The PDK used here is IHP SG13G2 with a modified .lib file: the timing, capacitance and power values were changed, while the .lef, .gds and wire RC files are unchanged. All results below are for the modified .lib, and differ from what the original PDK gives.

[config.mk]
export PLATFORM = ihp-sg13g2
export DESIGN_NAME = tx_window_ctrl_flat
export DESIGN_NICKNAME = d
export VERILOG_FILES = /design/src/rtl/tx_window_ctrl_if.sv /design/src/rtl/tx_window_ctrl.sv /design/src/flat_wrapper.sv
export SDC_FILE = /design/constraint.sdc
export NUM_CORES = 1
export LEC_CHECK = 0
export ABC_AREA = 1
export BUFFER_PORTS_ARGS = -buffer_cell sg13g2_buf_2
export CAP_MARGIN = 20
export CORE_ASPECT_RATIO = 1.4
export CORE_MARGIN = 17
export CORE_UTILIZATION = 45
export DETAILED_ROUTE_END_ITERATION = 8
export LIB_FILES = /design/modified/sg13g2_stdcell_typ_1p20V_25C.lib
export PLACE_DENSITY_LB_ADDON = 0.25
export SYNTH_ARGS = -nofsm -noshare
export SYNTH_HDL_FRONTEND = slang
export SYNTH_SLANG_ARGS = --single-unit
[constraint.sdc]
create_clock -name clk -period 1.2 [get_ports clk]
set_input_delay 0.12 -clock clk [delete_from_list [all_inputs] [get_ports clk]]
set_output_delay 0.12 -clock clk [all_outputs]
set_load 0.005 [all_outputs]
[src/rtl/tx_window_ctrl_if.sv]
// Control/status bundle between the flight-computer side and the transmit-window controller.
// The master drives the timebase and requests; the slave (controller) returns registered status.
interface tx_window_ctrl_if #(
  parameter int CNT_W  = 16,
  parameter int WCNT_W = 8
);
  logic              tick;
  logic              arm;
  logic              mode;
  logic              abort;
  logic              tx_enable;
  logic              guard_active;
  logic              done;
  logic              aborted;
  logic [CNT_W-1:0]  ticks_left;
  logic [WCNT_W-1:0] window_count;

  modport master (
    output tick, arm, mode, abort,
    input  tx_enable, guard_active, done, aborted, ticks_left, window_count
  );

  modport slave (
    input  tick, arm, mode, abort,
    output tx_enable, guard_active, done, aborted, ticks_left, window_count
  );
endinterface

[src/rtl/tx_window_ctrl.sv]
// Transmit-window controller: opens a bounded window on request, closes it after a number of
// prescaled ticks or on abort, then holds off new windows for a guard interval.
module tx_window_ctrl #(
  parameter int CNT_W        = 16,
  parameter int WINDOW_TICKS = 4800,
  parameter int GUARD_TICKS  = 600,
  parameter int WCNT_W       = 8
) (
  input  logic            clk,
  input  logic            reset,
  tx_window_ctrl_if.slave bus
);

  typedef enum logic [1:0] {
    IDLE   = 2'd0,
    ACTIVE = 2'd1,
    GUARD  = 2'd2
  } state_t;

  localparam logic [CNT_W-1:0]  WIN_LOAD   = CNT_W'(WINDOW_TICKS);
  localparam logic [CNT_W-1:0]  GUARD_LOAD = CNT_W'(GUARD_TICKS);
  localparam logic [CNT_W-1:0]  CNT_ONE    = CNT_W'(1);
  localparam logic [CNT_W-1:0]  CNT_ZERO   = {CNT_W{1'b0}};
  localparam logic [WCNT_W-1:0] WCNT_ONE   = WCNT_W'(1);
  localparam logic              HAS_GUARD  = (GUARD_TICKS != 32'sd0);

  state_t             state_r;
  state_t             state_s;
  logic [CNT_W-1:0]   win_cnt_r;
  logic [CNT_W-1:0]   win_cnt_s;
  logic [CNT_W-1:0]   guard_cnt_r;
  logic [CNT_W-1:0]   guard_cnt_s;
  logic [WCNT_W-1:0]  wcount_r;
  logic [WCNT_W-1:0]  wcount_s;
  logic               arm_q_r;
  logic               start_s;
  logic               close_s;
  logic               done_s;
  logic               aborted_s;
  logic               done_r;
  logic               aborted_r;
  logic               tx_enable_r;
  logic               guard_active_r;

  // Start request: level in gated mode, rising edge of arm in latched mode.
  always_comb begin
    start_s = 1'b0;
    if (bus.mode) begin
      start_s = bus.arm & ~arm_q_r;
    end else begin
      start_s = bus.arm;
    end
  end

  // Next-state, counter and strobe logic.
  always_comb begin
    state_s     = state_r;
    win_cnt_s   = win_cnt_r;
    guard_cnt_s = guard_cnt_r;
    wcount_s    = wcount_r;
    close_s     = 1'b0;
    done_s      = 1'b0;
    aborted_s   = 1'b0;
    case (state_r)
      IDLE: begin
        // A tick coinciding with the start is deliberately not counted against the window.
        if (start_s) begin
          state_s   = ACTIVE;
          win_cnt_s = WIN_LOAD;
          wcount_s  = wcount_r + WCNT_ONE;
        end else begin
          state_s = IDLE;
        end
      end
      ACTIVE: begin
        if (bus.abort || (!bus.mode && !bus.arm)) begin
          aborted_s = 1'b1;
          close_s   = 1'b1;
        end else if (bus.tick) begin
          if (win_cnt_r == CNT_ONE) begin
            done_s  = 1'b1;
            close_s = 1'b1;
          end else begin
            win_cnt_s = win_cnt_r - CNT_ONE;
          end
        end else begin
          win_cnt_s = win_cnt_r;
        end
        if (close_s) begin
          win_cnt_s = CNT_ZERO;
          if (HAS_GUARD) begin
            state_s     = GUARD;
            guard_cnt_s = GUARD_LOAD;
          end else begin
            state_s     = IDLE;
            guard_cnt_s = CNT_ZERO;
          end
        end else begin
          state_s = ACTIVE;
        end
      end
      GUARD: begin
        if (bus.tick) begin
          if (guard_cnt_r == CNT_ONE) begin
            state_s     = IDLE;
            guard_cnt_s = CNT_ZERO;
          end else begin
            guard_cnt_s = guard_cnt_r - CNT_ONE;
          end
        end else begin
          guard_cnt_s = guard_cnt_r;
        end
      end
      default: begin
        state_s     = IDLE;
        win_cnt_s   = CNT_ZERO;
        guard_cnt_s = CNT_ZERO;
      end
    endcase
  end

  // State, counters and edge-detect register.
  always_ff @(posedge clk or negedge reset) begin
    if (!reset) begin
      state_r     <= IDLE;
      win_cnt_r   <= CNT_ZERO;
      guard_cnt_r <= CNT_ZERO;
      wcount_r    <= {WCNT_W{1'b0}};
      arm_q_r     <= 1'b0;
    end else begin
      state_r     <= state_s;
      win_cnt_r   <= win_cnt_s;
      guard_cnt_r <= guard_cnt_s;
      wcount_r    <= wcount_s;
      arm_q_r     <= bus.arm;
    end
  end

  // Status outputs are registered from the next-state view so they align with the state.
  always_ff @(posedge clk or negedge reset) begin
    if (!reset) begin
      tx_enable_r    <= 1'b0;
      guard_active_r <= 1'b0;
      done_r         <= 1'b0;
      aborted_r      <= 1'b0;
    end else begin
      tx_enable_r    <= (state_s == ACTIVE);
      guard_active_r <= (state_s == GUARD);
      done_r         <= done_s;
      aborted_r      <= aborted_s;
    end
  end

  assign bus.tx_enable    = tx_enable_r;
  assign bus.guard_active = guard_active_r;
  assign bus.done         = done_r;
  assign bus.aborted      = aborted_r;
  assign bus.ticks_left   = win_cnt_r;
  assign bus.window_count = wcount_r;

endmodule
[src/flat_wrapper.sv]
// flat-port wrapper written by rule: the top's interface ports become plain ports
module tx_window_ctrl_flat 
#(
  parameter int CNT_W        = 16,
  parameter int WINDOW_TICKS = 4800,
  parameter int GUARD_TICKS  = 600,
  parameter int WCNT_W       = 8
)
  (clk, reset, bus_tick, bus_arm, bus_mode, bus_abort, bus_tx_enable, bus_guard_active, bus_done, bus_aborted, bus_ticks_left, bus_window_count);
  tx_window_ctrl_if #(.CNT_W(CNT_W), .WCNT_W(WCNT_W)) bus_i ();
  input  logic clk;
  input  logic reset;
  input wire logic [$bits(bus_i.tick)-1:0] bus_tick;
  input wire logic [$bits(bus_i.arm)-1:0] bus_arm;
  input wire logic [$bits(bus_i.mode)-1:0] bus_mode;
  input wire logic [$bits(bus_i.abort)-1:0] bus_abort;
  output wire logic [$bits(bus_i.tx_enable)-1:0] bus_tx_enable;
  output wire logic [$bits(bus_i.guard_active)-1:0] bus_guard_active;
  output wire logic [$bits(bus_i.done)-1:0] bus_done;
  output wire logic [$bits(bus_i.aborted)-1:0] bus_aborted;
  output wire logic [$bits(bus_i.ticks_left)-1:0] bus_ticks_left;
  output wire logic [$bits(bus_i.window_count)-1:0] bus_window_count;
  assign bus_i.tick = bus_tick;
  assign bus_i.arm = bus_arm;
  assign bus_i.mode = bus_mode;
  assign bus_i.abort = bus_abort;
  assign bus_tx_enable = bus_i.tx_enable;
  assign bus_guard_active = bus_i.guard_active;
  assign bus_done = bus_i.done;
  assign bus_aborted = bus_i.aborted;
  assign bus_ticks_left = bus_i.ticks_left;
  assign bus_window_count = bus_i.window_count;
  tx_window_ctrl #(.CNT_W(CNT_W), .WINDOW_TICKS(WINDOW_TICKS), .GUARD_TICKS(GUARD_TICKS), .WCNT_W(WCNT_W)) u_core (.clk(clk), .reset(reset), .bus(bus_i));
endmodule
[ihp-sg13g2_excerpts/config.mk]
# From ihp-sg13g2/config.mk (excerpt)
# A value set with ?= is a default, which the design's own settings replace.
export DONT_USE_CELLS += \
sg13g2_lgcp_1 \
sg13g2_sighold \
sg13g2_slgcp_1 \
sg13g2_dfrbp_2
export CORE_MARGIN ?= 17.5
export PLACE_DENSITY ?= 0.65
export MIN_ROUTING_LAYER    ?= Metal2
export MAX_ROUTING_LAYER    ?= Metal5
[ihp-sg13g2_excerpts/tech.lef]
# From ihp-sg13g2/lef/sg13g2_tech.lef (excerpt)
LAYER Metal2
  TYPE ROUTING ;
  DIRECTION VERTICAL ;
  PITCH 0.48 ;
  WIDTH 0.20 ;
END Metal2
LAYER Metal3
  TYPE ROUTING ;
  DIRECTION HORIZONTAL ;
  PITCH 0.42 ;
  WIDTH 0.20 ;
END Metal3
LAYER Metal4
  TYPE ROUTING ;
  DIRECTION VERTICAL ;
  PITCH 0.48 ;
  WIDTH 0.20 ;
END Metal4
LAYER Metal5
  TYPE ROUTING ;
  DIRECTION HORIZONTAL ;
  PITCH 0.42 ;
  WIDTH 0.20 ;
END Metal5
# From ihp-sg13g2/lef/sg13g2_stdcell.lef (excerpt)
SITE CoreSite
  CLASS CORE ;
  SIZE 0.48 BY 3.78 ;
END CoreSite
[ihp-sg13g2_excerpts/setRC.tcl]
# From ihp-sg13g2/setRC.tcl (excerpt)
# Resistance in kohm and capacitance in pF, per um of wire. Final timing uses extracted values instead.
set_layer_rc -layer Metal2 -resistance 2.53519E-03 -capacitance 1.69121E-04
set_layer_rc -layer Metal3 -resistance 1.54329E-03 -capacitance 1.82832E-04
set_layer_rc -layer Metal4 -resistance 6.31424E-04 -capacitance 1.66454E-04
set_layer_rc -layer Metal5 -resistance 6.84051E-04 -capacitance 8.57431E-05
set_wire_rc -signal -resistance 2.07259E-03 -capacitance 1.73072E-04
set_wire_rc -clock -resistance 2.48603E-03 -capacitance 1.44812E-04
[ihp-sg13g2_excerpts/modified/cells.lib]
/* modified .lib (not the original values) */
/* Excerpt of the modified library that the flow read. Cells: for some kinds of gate, the type with
   the most instances after synthesis of run 1. Some cells of the worst setup path after layout of
   run 1 are included. Some of that path's arcs have their delay table, with only the index points
   near the path's slews and loads. The other tables are samples, cut to their first index points.
   Other cells, attributes and tables are omitted. */
/* /design/modified/sg13g2_stdcell_typ_1p20V_25C.lib (modified) */
library (sg13g2_stdcell_typ_1p20V_25C) {
  delay_model : table_lookup;
  capacitive_load_unit (1,pf);
  leakage_power_unit : "1pW";
  time_unit : "1ns";
  voltage_unit : "1V";
  input_threshold_pct_fall : 50;
  input_threshold_pct_rise : 50;
  nom_voltage : 1.2;
  output_threshold_pct_fall : 50;
  output_threshold_pct_rise : 50;
  slew_lower_threshold_pct_fall : 20;
  slew_lower_threshold_pct_rise : 20;
  slew_upper_threshold_pct_fall : 80;
  slew_upper_threshold_pct_rise : 80;
  power_lut_template (POWER_7x7ds1) {
    variable_1 : input_transition_time;
    variable_2 : total_output_net_capacitance;
  }
  lu_table_template (TIMING_DELAY_7x7ds1) {
    variable_1 : input_net_transition;
    variable_2 : total_output_net_capacitance;
  }
  power_lut_template (passive_POWER_7x1ds1) {
    variable_1 : input_transition_time;
  }
  cell (sg13g2_a21oi_1) {
    area : 9.072;
    cell_leakage_power : 93.8711;
    pin (Y) {
      direction : "output";
      function : "!((A1*A2)+B1)";
      timing () {
        related_pin : "A1";
        timing_sense : negative_unate;
        timing_type : combinational;
        cell_rise (TIMING_DELAY_7x7ds1) {
          index_1 ("0.0186, 0.0966, 0.174");
          index_2 ("0.001, 0.0234");
          values ( \
            "0.059576, 0.226953", \
            "0.0922627, 0.268176", \
            "0.110155, 0.302834" \
          );
        }
      }
    }
    pin (A1) {
      direction : "input";
      capacitance : 0.00319476;
    }
    pin (A2) {
      direction : "input";
      capacitance : 0.00323246;
    }
    pin (B1) {
      direction : "input";
      capacitance : 0.00305099;
    }
  }
  cell (sg13g2_and2_1) {
    area : 9.072;
    cell_leakage_power : 129.353;
    pin (X) {
      direction : "output";
      function : "(A*B)";
      timing () {
        related_pin : "A";
        timing_sense : positive_unate;
        timing_type : combinational;
        cell_rise (TIMING_DELAY_7x7ds1) {
          index_1 ("0.0186, 0.0966");
          index_2 ("0.001, 0.0234");
          values ( \
            "0.053701, 0.109416", \
            "0.0797746, 0.136278" \
          );
        }
      }
    }
    pin (A) {
      direction : "input";
      capacitance : 0.00180522;
    }
    pin (B) {
      direction : "input";
      capacitance : 0.00180065;
    }
  }
  cell (sg13g2_buf_2) {
    area : 9.072;
    cell_leakage_power : 295.918;
    pin (X) {
      direction : "output";
      function : "A";
      timing () {
        related_pin : "A";
        timing_sense : positive_unate;
        timing_type : combinational;
        cell_rise (TIMING_DELAY_7x7ds1) {
          index_1 ("0.0186, 0.0966, 0.174");
          index_2 ("0.001, 0.0468");
          values ( \
            "0.0487794, 0.109796", \
            "0.0813523, 0.143309", \
            "0.102428, 0.165673" \
          );
        }
      }
    }
    pin (A) {
      direction : "input";
      capacitance : 0.00209541;
    }
  }
  cell (sg13g2_dfrbpq_1) {
    area : 48.9888;
    cell_leakage_power : 525.831;
    pin (Q) {
      direction : "output";
      function : "IQ";
      timing () {
        related_pin : "CLK";
        timing_sense : non_unate;
        timing_type : rising_edge;
        cell_fall (TIMING_DELAY_7x7ds1) {
          index_1 ("0.0186, 0.0966");
          index_2 ("0.001, 0.0234");
          values ( \
            "0.165085, 0.223756", \
            "0.205327, 0.264133" \
          );
        }
      }
    }
    pin (CLK) {
      direction : "input";
      capacitance : 0.00204956;
      internal_power () {
        rise_power (passive_POWER_7x1ds1) {
          index_1 ("0.0186, 0.0966");
          values ( \
            "0.00883744, 0.0085284" \
          );
        }
      }
    }
    pin (D) {
      direction : "input";
      capacitance : 0.00105052;
    }
    pin (RESET_B) {
      direction : "input";
      capacitance : 0.00376413;
    }
    ff (IQ,IQN) {
      clear : "RESET_B'";
      clocked_on : "CLK";
      next_state : "D";
    }
  }
  cell (sg13g2_inv_1) {
    area : 5.4432;
    cell_leakage_power : 72.4537;
    pin (Y) {
      direction : "output";
      function : "!(A)";
    }
    pin (A) {
      direction : "input";
      capacitance : 0.00243733;
    }
  }
  cell (sg13g2_inv_2) {
    area : 7.2576;
    pin (Y) {
      direction : "output";
      function : "!(A)";
      timing () {
        related_pin : "A";
        timing_sense : negative_unate;
        timing_type : combinational;
        cell_fall (TIMING_DELAY_7x7ds1) {
          index_1 ("0.0186, 0.0966, 0.174");
          index_2 ("0.001, 0.0468, 0.078");
          values ( \
            "0.0200712, 0.0831336, 0.123141", \
            "0.039693, 0.136009, 0.179846", \
            "0.0498362, 0.17538, 0.22691" \
          );
        }
      }
    }
    pin (A) {
      direction : "input";
      capacitance : 0.00482365;
    }
  }
  cell (sg13g2_nand2_1) {
    area : 7.2576;
    cell_leakage_power : 89.3702;
    pin (Y) {
      direction : "output";
      function : "!(A*B)";
    }
    pin (A) {
      direction : "input";
      capacitance : 0.00253962;
    }
    pin (B) {
      direction : "input";
      capacitance : 0.00262075;
    }
  }
  cell (sg13g2_nand3_1) {
    area : 9.072;
    pin (Y) {
      direction : "output";
      function : "!(A*B*C)";
      timing () {
        related_pin : "A";
        timing_sense : negative_unate;
        timing_type : combinational;
        cell_fall (TIMING_DELAY_7x7ds1) {
          index_1 ("0.0186, 0.0966");
          index_2 ("0.001, 0.0234");
          values ( \
            "0.050519, 0.207279", \
            "0.0798337, 0.249643" \
          );
        }
      }
    }
    pin (A) {
      direction : "input";
      capacitance : 0.0025342;
    }
    pin (B) {
      direction : "input";
      capacitance : 0.00264835;
    }
    pin (C) {
      direction : "input";
      capacitance : 0.00262167;
    }
  }
  cell (sg13g2_nor2_1) {
    area : 7.2576;
    cell_leakage_power : 131.019;
    pin (Y) {
      direction : "output";
      function : "!(A+B)";
      timing () {
        related_pin : "A";
        timing_sense : negative_unate;
        timing_type : combinational;
        cell_rise (TIMING_DELAY_7x7ds1) {
          index_1 ("0.0186, 0.0966");
          index_2 ("0.001, 0.0234");
          values ( \
            "0.0385921, 0.159084", \
            "0.0603618, 0.187717" \
          );
        }
      }
      internal_power () {
        related_pin : "B";
        rise_power (POWER_7x7ds1) {
          index_1 ("0.0186, 0.0966");
          index_2 ("0.001, 0.0234");
          values ( \
            "0.00242614, 0.00287993", \
            "0.00233554, 0.00260482" \
          );
        }
      }
    }
    pin (A) {
      direction : "input";
      capacitance : 0.00255417;
    }
    pin (B) {
      direction : "input";
      capacitance : 0.00245201;
    }
  }
  cell (sg13g2_o21ai_1) {
    area : 9.072;
    cell_leakage_power : 105.111;
    pin (Y) {
      direction : "output";
      function : "!((A1+A2)*B1)";
      timing () {
        related_pin : "A2";
        timing_sense : negative_unate;
        timing_type : combinational;
        cell_fall (TIMING_DELAY_7x7ds1) {
          index_1 ("0.0186, 0.0966");
          index_2 ("0.001, 0.0234");
          values ( \
            "0.0326376, 0.110949", \
            "0.0519294, 0.140055" \
          );
        }
      }
      internal_power () {
        related_pin : "B1";
        rise_power (POWER_7x7ds1) {
          index_1 ("0.0186, 0.0966, 0.174");
          index_2 ("0.001, 0.0234, 0.039");
          values ( \
            "0.00182971, 0.00238457, 0.00237633", \
            "0.00166401, 0.00212956, 0.00217166", \
            "0.00182421, 0.00197327, 0.00212059" \
          );
        }
      }
    }
    pin (A1) {
      direction : "input";
      capacitance : 0.0028321;
    }
    pin (A2) {
      direction : "input";
      capacitance : 0.0028061;
    }
    pin (B1) {
      direction : "input";
      capacitance : 0.00269609;
    }
  }
  cell (sg13g2_xnor2_1) {
    area : 14.5152;
    cell_leakage_power : 266.831;
    pin (Y) {
      direction : "output";
      function : "!(A^B)";
      timing () {
        related_pin : "A";
        timing_sense : non_unate;
        timing_type : combinational;
        cell_rise (TIMING_DELAY_7x7ds1) {
          index_1 ("0.0186, 0.0966, 0.174");
          index_2 ("0.001, 0.0234, 0.039");
          values ( \
            "0.0495005, 0.169638, 0.251476", \
            "0.0745634, 0.198911, 0.28108", \
            "0.090133, 0.224194, 0.307073" \
          );
        }
      }
    }
    pin (A) {
      direction : "input";
      capacitance : 0.00483474;
    }
    pin (B) {
      direction : "input";
      capacitance : 0.00437595;
    }
  }
}
The following results are with the modified .lib, not the original.
The excerpt's cells in the synthesized netlist of run 1 --
Cells by type:
- dfrbpq_1 | number 45, total area 2204.5 um^2
- nor2_1 | number 45, total area 326.6 um^2
- o21ai_1 | number 43, total area 390.1 um^2
- nand2_1 | number 34, total area 246.8 um^2
- inv_1 | number 31, total area 168.7 um^2
- xnor2_1 | number 14, total area 203.2 um^2
- a21oi_1 | number 8, total area 72.6 um^2
- inv_2 | number 6, total area 43.5 um^2
- and2_1 | number 4, total area 36.3 um^2
- nand3_1 | number 4, total area 36.3 um^2
- buf_2 | number 3, total area 27.2 um^2
- types not in the excerpt (12) | number 53, total area 584.2 um^2
- all cells | number 290, total area 4340.0 um^2

Slew, load and delay along the final worst setup path of run 1 --
Extracted parasitics: loads include the wires, and delays are computed at the effective capacitance, not at the whole load.
Launch: path kind reg-to-reg, launch clock arrival 0.1836 ns
Arcs:
- dfrbpq_1 | pins CLK to Q, edge in and out rise to fall, wire delay to the input 0.0000 ns, input slew 0.0327 ns, fanout 2, load 0.0058 pF, arc delay 0.1850 ns
- nor2_1 | pins A to Y, edge in and out fall to rise, wire delay to the input 0.0000 ns, input slew 0.0293 ns, fanout 1, load 0.0058 pF, arc delay 0.0678 ns
- inv_2 | pins A to Y, edge in and out rise to fall, wire delay to the input 0.0000 ns, input slew 0.0604 ns, fanout 4, load 0.0155 pF, arc delay 0.0562 ns
- nor3_2 | pins C to Y, edge in and out fall to rise, wire delay to the input 0.0001 ns, input slew 0.0417 ns, fanout 2, load 0.0081 pF, arc delay 0.0788 ns
- nand3_1 | pins A to Y, edge in and out rise to fall, wire delay to the input 0.0001 ns, input slew 0.0811 ns, fanout 2, load 0.0089 pF, arc delay 0.1326 ns
- nor2_2 | pins B to Y, edge in and out fall to rise, wire delay to the input 0.0001 ns, input slew 0.1159 ns, fanout 2, load 0.0068 pF, arc delay 0.0703 ns
- nor2_1 | pins B to Y, edge in and out rise to fall, wire delay to the input 0.0000 ns, input slew 0.0560 ns, fanout 2, load 0.0083 pF, arc delay 0.0487 ns
- nor3_2 | pins A to Y, edge in and out fall to rise, wire delay to the input 0.0001 ns, input slew 0.0361 ns, fanout 2, load 0.0082 pF, arc delay 0.0990 ns
- buf_2 | pins A to X, edge in and out rise to rise, wire delay to the input 0.0001 ns, input slew 0.0840 ns, fanout 3, load 0.0184 pF, arc delay 0.0994 ns
- buf_2 | pins A to X, edge in and out rise to rise, wire delay to the input 0.0003 ns, input slew 0.0429 ns, fanout 5, load 0.0164 pF, arc delay 0.0794 ns
- buf_2 | pins A to X, edge in and out rise to rise, wire delay to the input 0.0001 ns, input slew 0.0385 ns, fanout 2, load 0.0081 pF, arc delay 0.0666 ns
- o21ai_1 | pins A2 to Y, edge in and out rise to fall, wire delay to the input 0.0001 ns, input slew 0.0250 ns, fanout 1, load 0.0016 pF, arc delay 0.0362 ns
End of the path: arrival 1.2046 ns, required time 1.2673 ns, setup slack 0.0627 ns

The following results are with the modified .lib, not the original.
==> reports/results.env, run 1 <==
OUTCOME='finished, final reports clean'
DIE_WIDTH_UM=117
FANOUT_VIOLATIONS=0
GP_CONGESTION=0.4846
TIMING.CRITICAL_PATH.FANOUT_MAX=5
INT_PWR_W=0.003789
PLACE_WS_PS=20.91
SEQUENTIALPOWERSHARE=0.449
WORST_ENDPOINT_REQUIRED_TIME_PS=1270
MULTIINPUTGATEAREA_MM2=0.001914
ROUTED_VIA_DENSITY=5.533
CTS.PATH.MAX_BUFFERS=2
TIGHTEST_SLEW_PS=267.9
LAYOUTNONFILLERINSTCOUNT=379
FIRST_PASS_GRT_WIRE_LENGTH_UM=12590
GRT_ANTENNA_BEFORE_REPAIR=0
TRITONCTS.NUM_BUFFERS=9
WORST_HOLD_PATH_TYPE='in2async'
DRCVIOLATIONCOUNT=0
TOTAL_LEAKAGE_POWER_nW=273.6
WIRE_LENGTH_PER_CELL_AFTER_DETAILED_ROUTING_UM=20.49
MAX_FREQ_GHz=0.8793
PWR-SHARE-COMB=0.436
BOUNDARY_PINS=34
FIN_WS_PS=62.74
MAXCAPVIOLCOUNT=0
NETSWITCHINGPOWER_W=0.001748
WORST-ENDPOINT-ARRIVAL_PS=1200
DETAILEDROUTE.FIRSTITERATIONVIOLATIONS=156
POWER.SWITCHING_FRACTION=0.3157
CLOCK_SKEW_PS=4.398
CLKSLEWWORSTSETUPHOLDPATHS_PS=40
R2R_START='u_core.bus.ticks_left[11]$_DFFE_PN0P_'
H-TREE-DEPTH=3
SYNTH_NETS=296
POST_ROUTE_CELLS_DRIVE_ABOVE_1_SHARE=0.2375
LAYOUT.CELLS.MOST_COMMON='buf_2'
TIMING.FINAL.SETUP_VIOLATIONS=0
POSTROUTEWIRELENGTH_UM=7767
FINAL.FILL_COUNT=552
TIMING.CRITICAL_PATH.FROM_TYPE='flop'
CRIT_PATH_START='u_core.bus.ticks_left[11]$_DFFE_PN0P_'
SYNTHDISTINCTLIBCELLS=23
SLEW_HEADROOM=0.8932
SYN_AREA_MM2=0.004340
DESIGN.FINAL.NETS=384
POSTSYNTHREGISTERBITS=45
GRT_START_MAX_NET_PINS=9
FP-ROW-COUNT=30
REPORT.POWER.TOTAL_W=0.005538
DIE_AREA_MM2=0.01757
SYN_INST=290
REGAREA_MM2=0.002208
DIEHEIGHT_UM=150.2
ANTENNA_CELLS=0
FINALCRITPERIODSHARE=0.9477
YOSYS_WARNINGS=1
FINISH.INSTANCE_AREA_MM2=0.005200
SLEW_VIOL_FINAL=0
TRITONCTS_CLOCK_TREE='built'
START_UTIL=0.4636
HPWL_UM=6045
WORST-SETUP-PATH-TYPE='reg2reg'
ANT_NETS=0
VDD_DROP_MAX_uV=15760
FIN_WORST_HOLD_SLACK_PS=133.5
DRT_PASS1_ITERATIONS=4
CRIT_PATH_END_KIND='flop'
POSTPLACECELLAREA_MM2=0.004848
LAYOUT_COMMON_CELLS='46 x buf_2, 43 x o21ai_1, 43 x dfrbpq_1'
TAP-CELL-COUNT=0
CORE_REGION_AREA_MM2=0.009362
SYNTHTOLAYOUTAREAGROWTH_PCT=19.82
PORT-BUFFER-COUNT=33
CLOCK_TREE.ROOT_CELL='buf_4'
POSTSYNTHAREAPERCELL_UM2=14.97
CLOCK_POWER_SHARE=0.115
FINAL-HOLD-VIOLATION-COUNT=0
SINK_COUNT_OF_THE_CLOCK_TREE=45
DP_CELLS=354
CELLPOWERDENSITY_mW_PER_MM2=1065
TIMING.FINAL.CRIT_PERIOD_PS=1137
GLOBALROUTEOVERFLOWTOTAL=0
GRT_UTIL_ALL_LAYERS=0.06514
SYNTH-SEQ-AREA-SHARE=0.5079
CLK-INSERTION-DELAY-LATE_PS=190
VIA_COUNT=2097
FIRST_GLOBAL_VIAS=2075
## synth_stat cells
cell	count	area, um2
inv_2	6	43.55
o21ai_1	43	390.1
nor2b_1	6	54.43
and3_1	1	12.70
nor4_1	4	43.55
buf_2	3	27.22
nand4_1	3	32.66
nand3_1	4	36.29
buf_8	1	23.59
xor2_1	3	43.55
nand2_2	2	21.77
xnor2_1	14	203.2
nor2_2	7	76.20
and2_1	4	36.29
dfrbpq_1	45	2204
a21oi_1	8	72.58
inv_1	31	168.7
nor2_1	45	326.6
nand2_1	34	246.8
nand2b_1	3	27.22
nor2b_2	1	12.70
nor3_1	17	154.2
nor3_2	5	81.65
## sequential cells by signal (all words and copies together) (netlist names)
register / flops
u_core.bus.ticks_left: 16
u_core.guard_cnt_r: 16
u_core.bus.window_count: 8
u_core.arm_q_r: 1
u_core.bus.aborted: 1
u_core.bus.done: 1
u_core.bus.guard_active: 1
u_core.bus.tx_enable: 1
## metrics by stage
stage | TNS [ps] | util
finish | 0 | 0.5554
global route | -109.4 | 0.5554
CTS | 0 | 0.5347
detailed placement | 0 | 0.5178
global placement | 0 | 0.5178
floorplan | 0 | -
## timing repair
item / in CTS / in global routing
setup buffers: 0 / 12
hold endpoints to repair: 0 / 1
endpoints found under the setup margin: 0 / 33
resized for setup: 0 / 20
hold buffers: 0 / 1
## cells by family (layout without fill, tap and decap cells)
group	after synthesis	count (layout)	share of synthesized area
simple gates	136	136	0.2680
compound gates	51	51	0.1066
flops	45	45	0.5079
buf+inv	41	130	0.06062
xor+xnor	17	17	0.05686
## final cells by class
cell class              count  area share
flip-flops and latches     45      0.4246
multi-input cells         204      0.3681
repair buffers             81      0.1361
inverters                  37     0.04082
clock buffers              12     0.03036
## metal layers
metal   routed length (um)  share of wire  track usage  vias up
Metal5                   0              0            0        -
Metal4                 210          0.027            0        0
Metal2                4682           0.60       0.1892      902
Metal1                   -              -            -     1154
Metal3                2874           0.37      0.08666       41
## final timing paths
path                            slack (ps)  cells past startpoint                                     end
worst min-delay path                   130                      1  u_core.bus.window_count[0]$_DFFE_PN0P_
max in group asynchronous              690                      3       u_core.guard_cnt_r[4]$_DFFE_PN0P_
min in group clk                       140                      3            u_core.bus.aborted$_DFF_PN0_
worst max-delay path                    60                     11       u_core.guard_cnt_r[7]$_DFFE_PN0P_
worst max register to register          60                     11       u_core.guard_cnt_r[7]$_DFFE_PN0P_
worst min register to register         290                      1  u_core.bus.window_count[6]$_DFFE_PN0P_
## worst max-delay path, stage by stage, from the launching register on
cell and delay [ps]:
dfrbpq_1 190, nor2_1 70, inv_2 60, nor3_2 80
nand3_1 130, nor2_2 70, nor2_1 50, nor3_2 100
buf_2 100, buf_2 80, buf_2 70, o21ai_1 40
## power by group through the flow
stage / Sequential [W] / Combinational, W / Clock (W)
floorplan: 0.00248 / 0.00141 / 0
global placement: 0.00249 / 0.00217 / 0
detailed placement: 0.00250 / 0.00220 / 0
CTS: 0.00249 / 0.00221 / 0.000669
global route: 0.00255 / 0.00272 / 0.000726
finish: 0.00249 / 0.00241 / 0.000636
No activity file was read; power rests on OpenSTA's default activity.
==> run 2, diff against run 1 <==
CELL_PAD_IN_SITES_DETAIL_PLACEMENT = 1   (was unset)
CELL_PAD_IN_SITES_GLOBAL_PLACEMENT = 1   (was unset)
The following results are with the modified .lib, not the original.
==> run 2 against run 1 <==
Net effect:
- the flow now finishes with violations (setup timing)
- critical path depth unchanged
- clock power grew 3%
- maximum frequency shrank 6.2%
- sequential share of layout area decreased by 0.78 points
- non-clock buffer count increased by 12
- sequential power about the same
- total power grew 3.9%
- register-to-register slack got worse by 80 ps
- global-route usage up 0.76 points
==> reports/results.env, run 2 (synthesized netlist as in run 1, its figures left out) <==
OUTCOME='finished with violations'
FAILED_CHECKS='setup timing'
TOTAL_LEAKAGE_POWER_nW=233.2
POWER.SWITCHING_FRACTION=0.3332
DIE_WIDTH_UM=117
DESIGN.FINAL.NETS=396
LAYOUT.CELLS.MOST_COMMON='buf_1'
POSTROUTEWIRELENGTH_UM=9337
CRIT_PATH_END_KIND='flop'
GLOBALROUTEOVERFLOWTOTAL=0
R2R_SETUP_SLACK_PS=-10
DRT_PASS1_ITERATIONS=4
PORT-BUFFER-COUNT=33
TIGHTEST_SLEW_PS=340.1
FINAL-HOLD-VIOLATION-COUNT=0
GRT_SETUP_UNREPAIRED='yes'
CORE_REGION_AREA_MM2=0.009362
SLEW_HEADROOM=0.8643
WORST_HOLD_PATH_TYPE='in2reg'
FINAL_UTIL=0.5672
FIN_WORST_HOLD_SLACK_PS=30.33
POST_ROUTE_CELLS_DRIVE_ABOVE_1_SHARE=0.2506
FINALCRITPERIODSHARE=1.010
WHS_PATH_DEPTH=1
CLOCK_POWER_SHARE=0.114
DIEHEIGHT_UM=150.2
TIMING.FINAL.SETUP_VIOLATIONS=3
PWR-SHARE-COMB=0.451
MIN_FROM='bus_arm'
POSTPLACECELLAREA_MM2=0.004852
DETAILEDROUTE.FIRSTITERATIONVIOLATIONS=138
R2R_START='u_core.bus.ticks_left[10]$_DFFE_PN0P_'
BOUNDARY_PINS=34
CLOCK_TREE.ROOT_CELL='buf_4'
CTS.PATH.MAX_BUFFERS=2
TIMING.FINAL.CRIT_PERIOD_PS=1212
FANOUT_VIOLATIONS=0
SINK_COUNT_OF_THE_CLOCK_TREE=45
NETSWITCHINGPOWER_W=0.001916
HOLD-PATH-ENDPOINT='u_core.arm_q_r$_DFF_PN0_'
SEQUENTIALPOWERSHARE=0.435
WORST_ENDPOINT_REQUIRED_TIME_PS=1250
WORST-ENDPOINT-ARRIVAL_PS=1260
WORST_R2R_ENDPOINT='u_core.guard_cnt_r[3]$_DFFE_PN0P_'
INT_PWR_W=0.003835
TIMING.CRITICAL_PATH.FROM_TYPE='flop'
CLK-INSERTION-DELAY-LATE_PS=190
WIRE_LENGTH_PER_CELL_AFTER_DETAILED_ROUTING_UM=23.88
FINAL.FILL_COUNT=679
GP_CONGESTION=0.4876
TRITONCTS_CLOCK_TREE='built'
MAX_FREQ_GHz=0.8248
H-TREE-DEPTH=3
DRCVIOLATIONCOUNT=0
CELLPOWERDENSITY_mW_PER_MM2=1083
SLEW_VIOL_FINAL=0
FIRST_PASS_GRT_WIRE_LENGTH_UM=14080
FIRST_GLOBAL_VIAS=2218
TAP-CELL-COUNT=0
VDD_DROP_MAX_uV=8495
MAXCAPVIOLCOUNT=0
WORST-SETUP-PATH-TYPE='reg2reg'
GRT_ANTENNA_BEFORE_REPAIR=0
ROUTED_VIA_DENSITY=5.673
CLOCK_SKEW_PS=8.819
ANTENNA_CELLS=0
HPWL_UM=7157
TRITONCTS.NUM_BUFFERS=9
LAYOUT_COMMON_CELLS='50 x buf_1, 43 x o21ai_1, 43 x buf_2'
CLKSLEWWORSTSETUPHOLDPATHS_PS=40
REG2REGPATHDEPTH=11
FP-ROW-COUNT=30
FIN_WS_PS=-12.48
SYNTHTOLAYOUTAREAGROWTH_PCT=22.37
VIA_COUNT=2218
FINISH.INSTANCE_AREA_MM2=0.005311
TIMING.CRITICAL_PATH.FANOUT_MAX=7
GRT_UTIL_ALL_LAYERS=0.07273
HOLDBUFCOUNTCTS=0
START_UTIL=0.4636
GRT_START_MAX_NET_PINS=9
ANT_NETS=0
DIE_AREA_MM2=0.01757
## run 2: critical path, cell delays in order, from the launching register on
cell	delay (ps)
dfrbpq_2	200
nor2_2	50
inv_2	40
nor3_2	100
nand3_1	160
nor2_2	100
nor2_2	60
nor3_2	120
buf_2	100
buf_8	70
nand2_1	50
o21ai_1	40
## run 2: power groups by stage
| stage | combinational (W) | clock [W] | sequential (W) |
|---|---|---|---|
| floorplan | 0.00141 | 0 | 0.00248 |
| global placement | 0.00221 | 0 | 0.00249 |
| detailed placement | 0.00228 | 0 | 0.00251 |
| CTS | 0.00233 | 0.000667 | 0.00249 |
| global route | 0.00288 | 0.000726 | 0.00255 |
| finish | 0.00260 | 0.000655 | 0.00250 |
## run 2: metal layers
layer / GRT usage / vias up / wire length [um]
Metal1: - / 1180 / -
Metal4: 0 / 0 / 192
Metal5: 0 / - / 0
Metal3: 0.08666 / 38 / 3126
Metal2: 0.2252 / 1000 / 6017
## run 2: final cells by class
class | instances | area [um2] | area share
multi-input combinational | 204 | 1940 | 0.3652
clock buffer | 12 | 157.9 | 0.02972
inverter | 37 | 212.3 | 0.03997
timing repair buffer | 93 | 787.5 | 0.1483
sequential | 45 | 2214 | 0.4168
## run 2: what timing repair did
| action | CTS | global route |
|---|---|---|
| pin swaps | 2 | 10 |
| gates cloned | 0 | 0 |
| setup endpoints to repair | 10 | 34 |
| gates resized for setup | 4 | 32 |
| setup buffers | 4 | 21 |
## run 2: worst max-delay path by stage
stage | start | slack, ps | end | cells after the start
after global routing | u_core.bus.ticks_left[10]$_DFFE_PN0P_ | -80 | u_core.guard_cnt_r[8]$_DFFE_PN0P_ | 11
after floorplan | u_core.bus.tx_enable$_DFF_PN0_ | 160 | u_core.bus.window_count[6]$_DFFE_PN0P_ | 9
after global placement | u_core.bus.ticks_left[1]$_DFFE_PN0P_ | 5 | u_core.guard_cnt_r[4]$_DFFE_PN0P_ | 8
after detailed placement | u_core.bus.ticks_left[1]$_DFFE_PN0P_ | -30 | u_core.guard_cnt_r[0]$_DFFE_PN0P_ | 8
after CTS | u_core.bus.ticks_left[1]$_DFFE_PN0P_ | 1 | u_core.guard_cnt_r[8]$_DFFE_PN0P_ | 8
final | u_core.bus.ticks_left[10]$_DFFE_PN0P_ | -10 | u_core.guard_cnt_r[3]$_DFFE_PN0P_ | 11
## run 2: per-stage QoR
stage / power (W) / TNS (ps) / std cells / worst slack, ps
final: 0.005752 / -21.79 / 391 / -12.48
after global routing: 0.006153 / -1089 / 391 / -79.66
after CTS: 0.005491 / 0 / 371 / 1.281
after detailed placement: 0.004794 / -93.35 / 355 / -26.30
after global placement: 0.004703 / 0 / 355 / 4.961
after floorplan: 0.003887 / 0 / 290 / 156.5
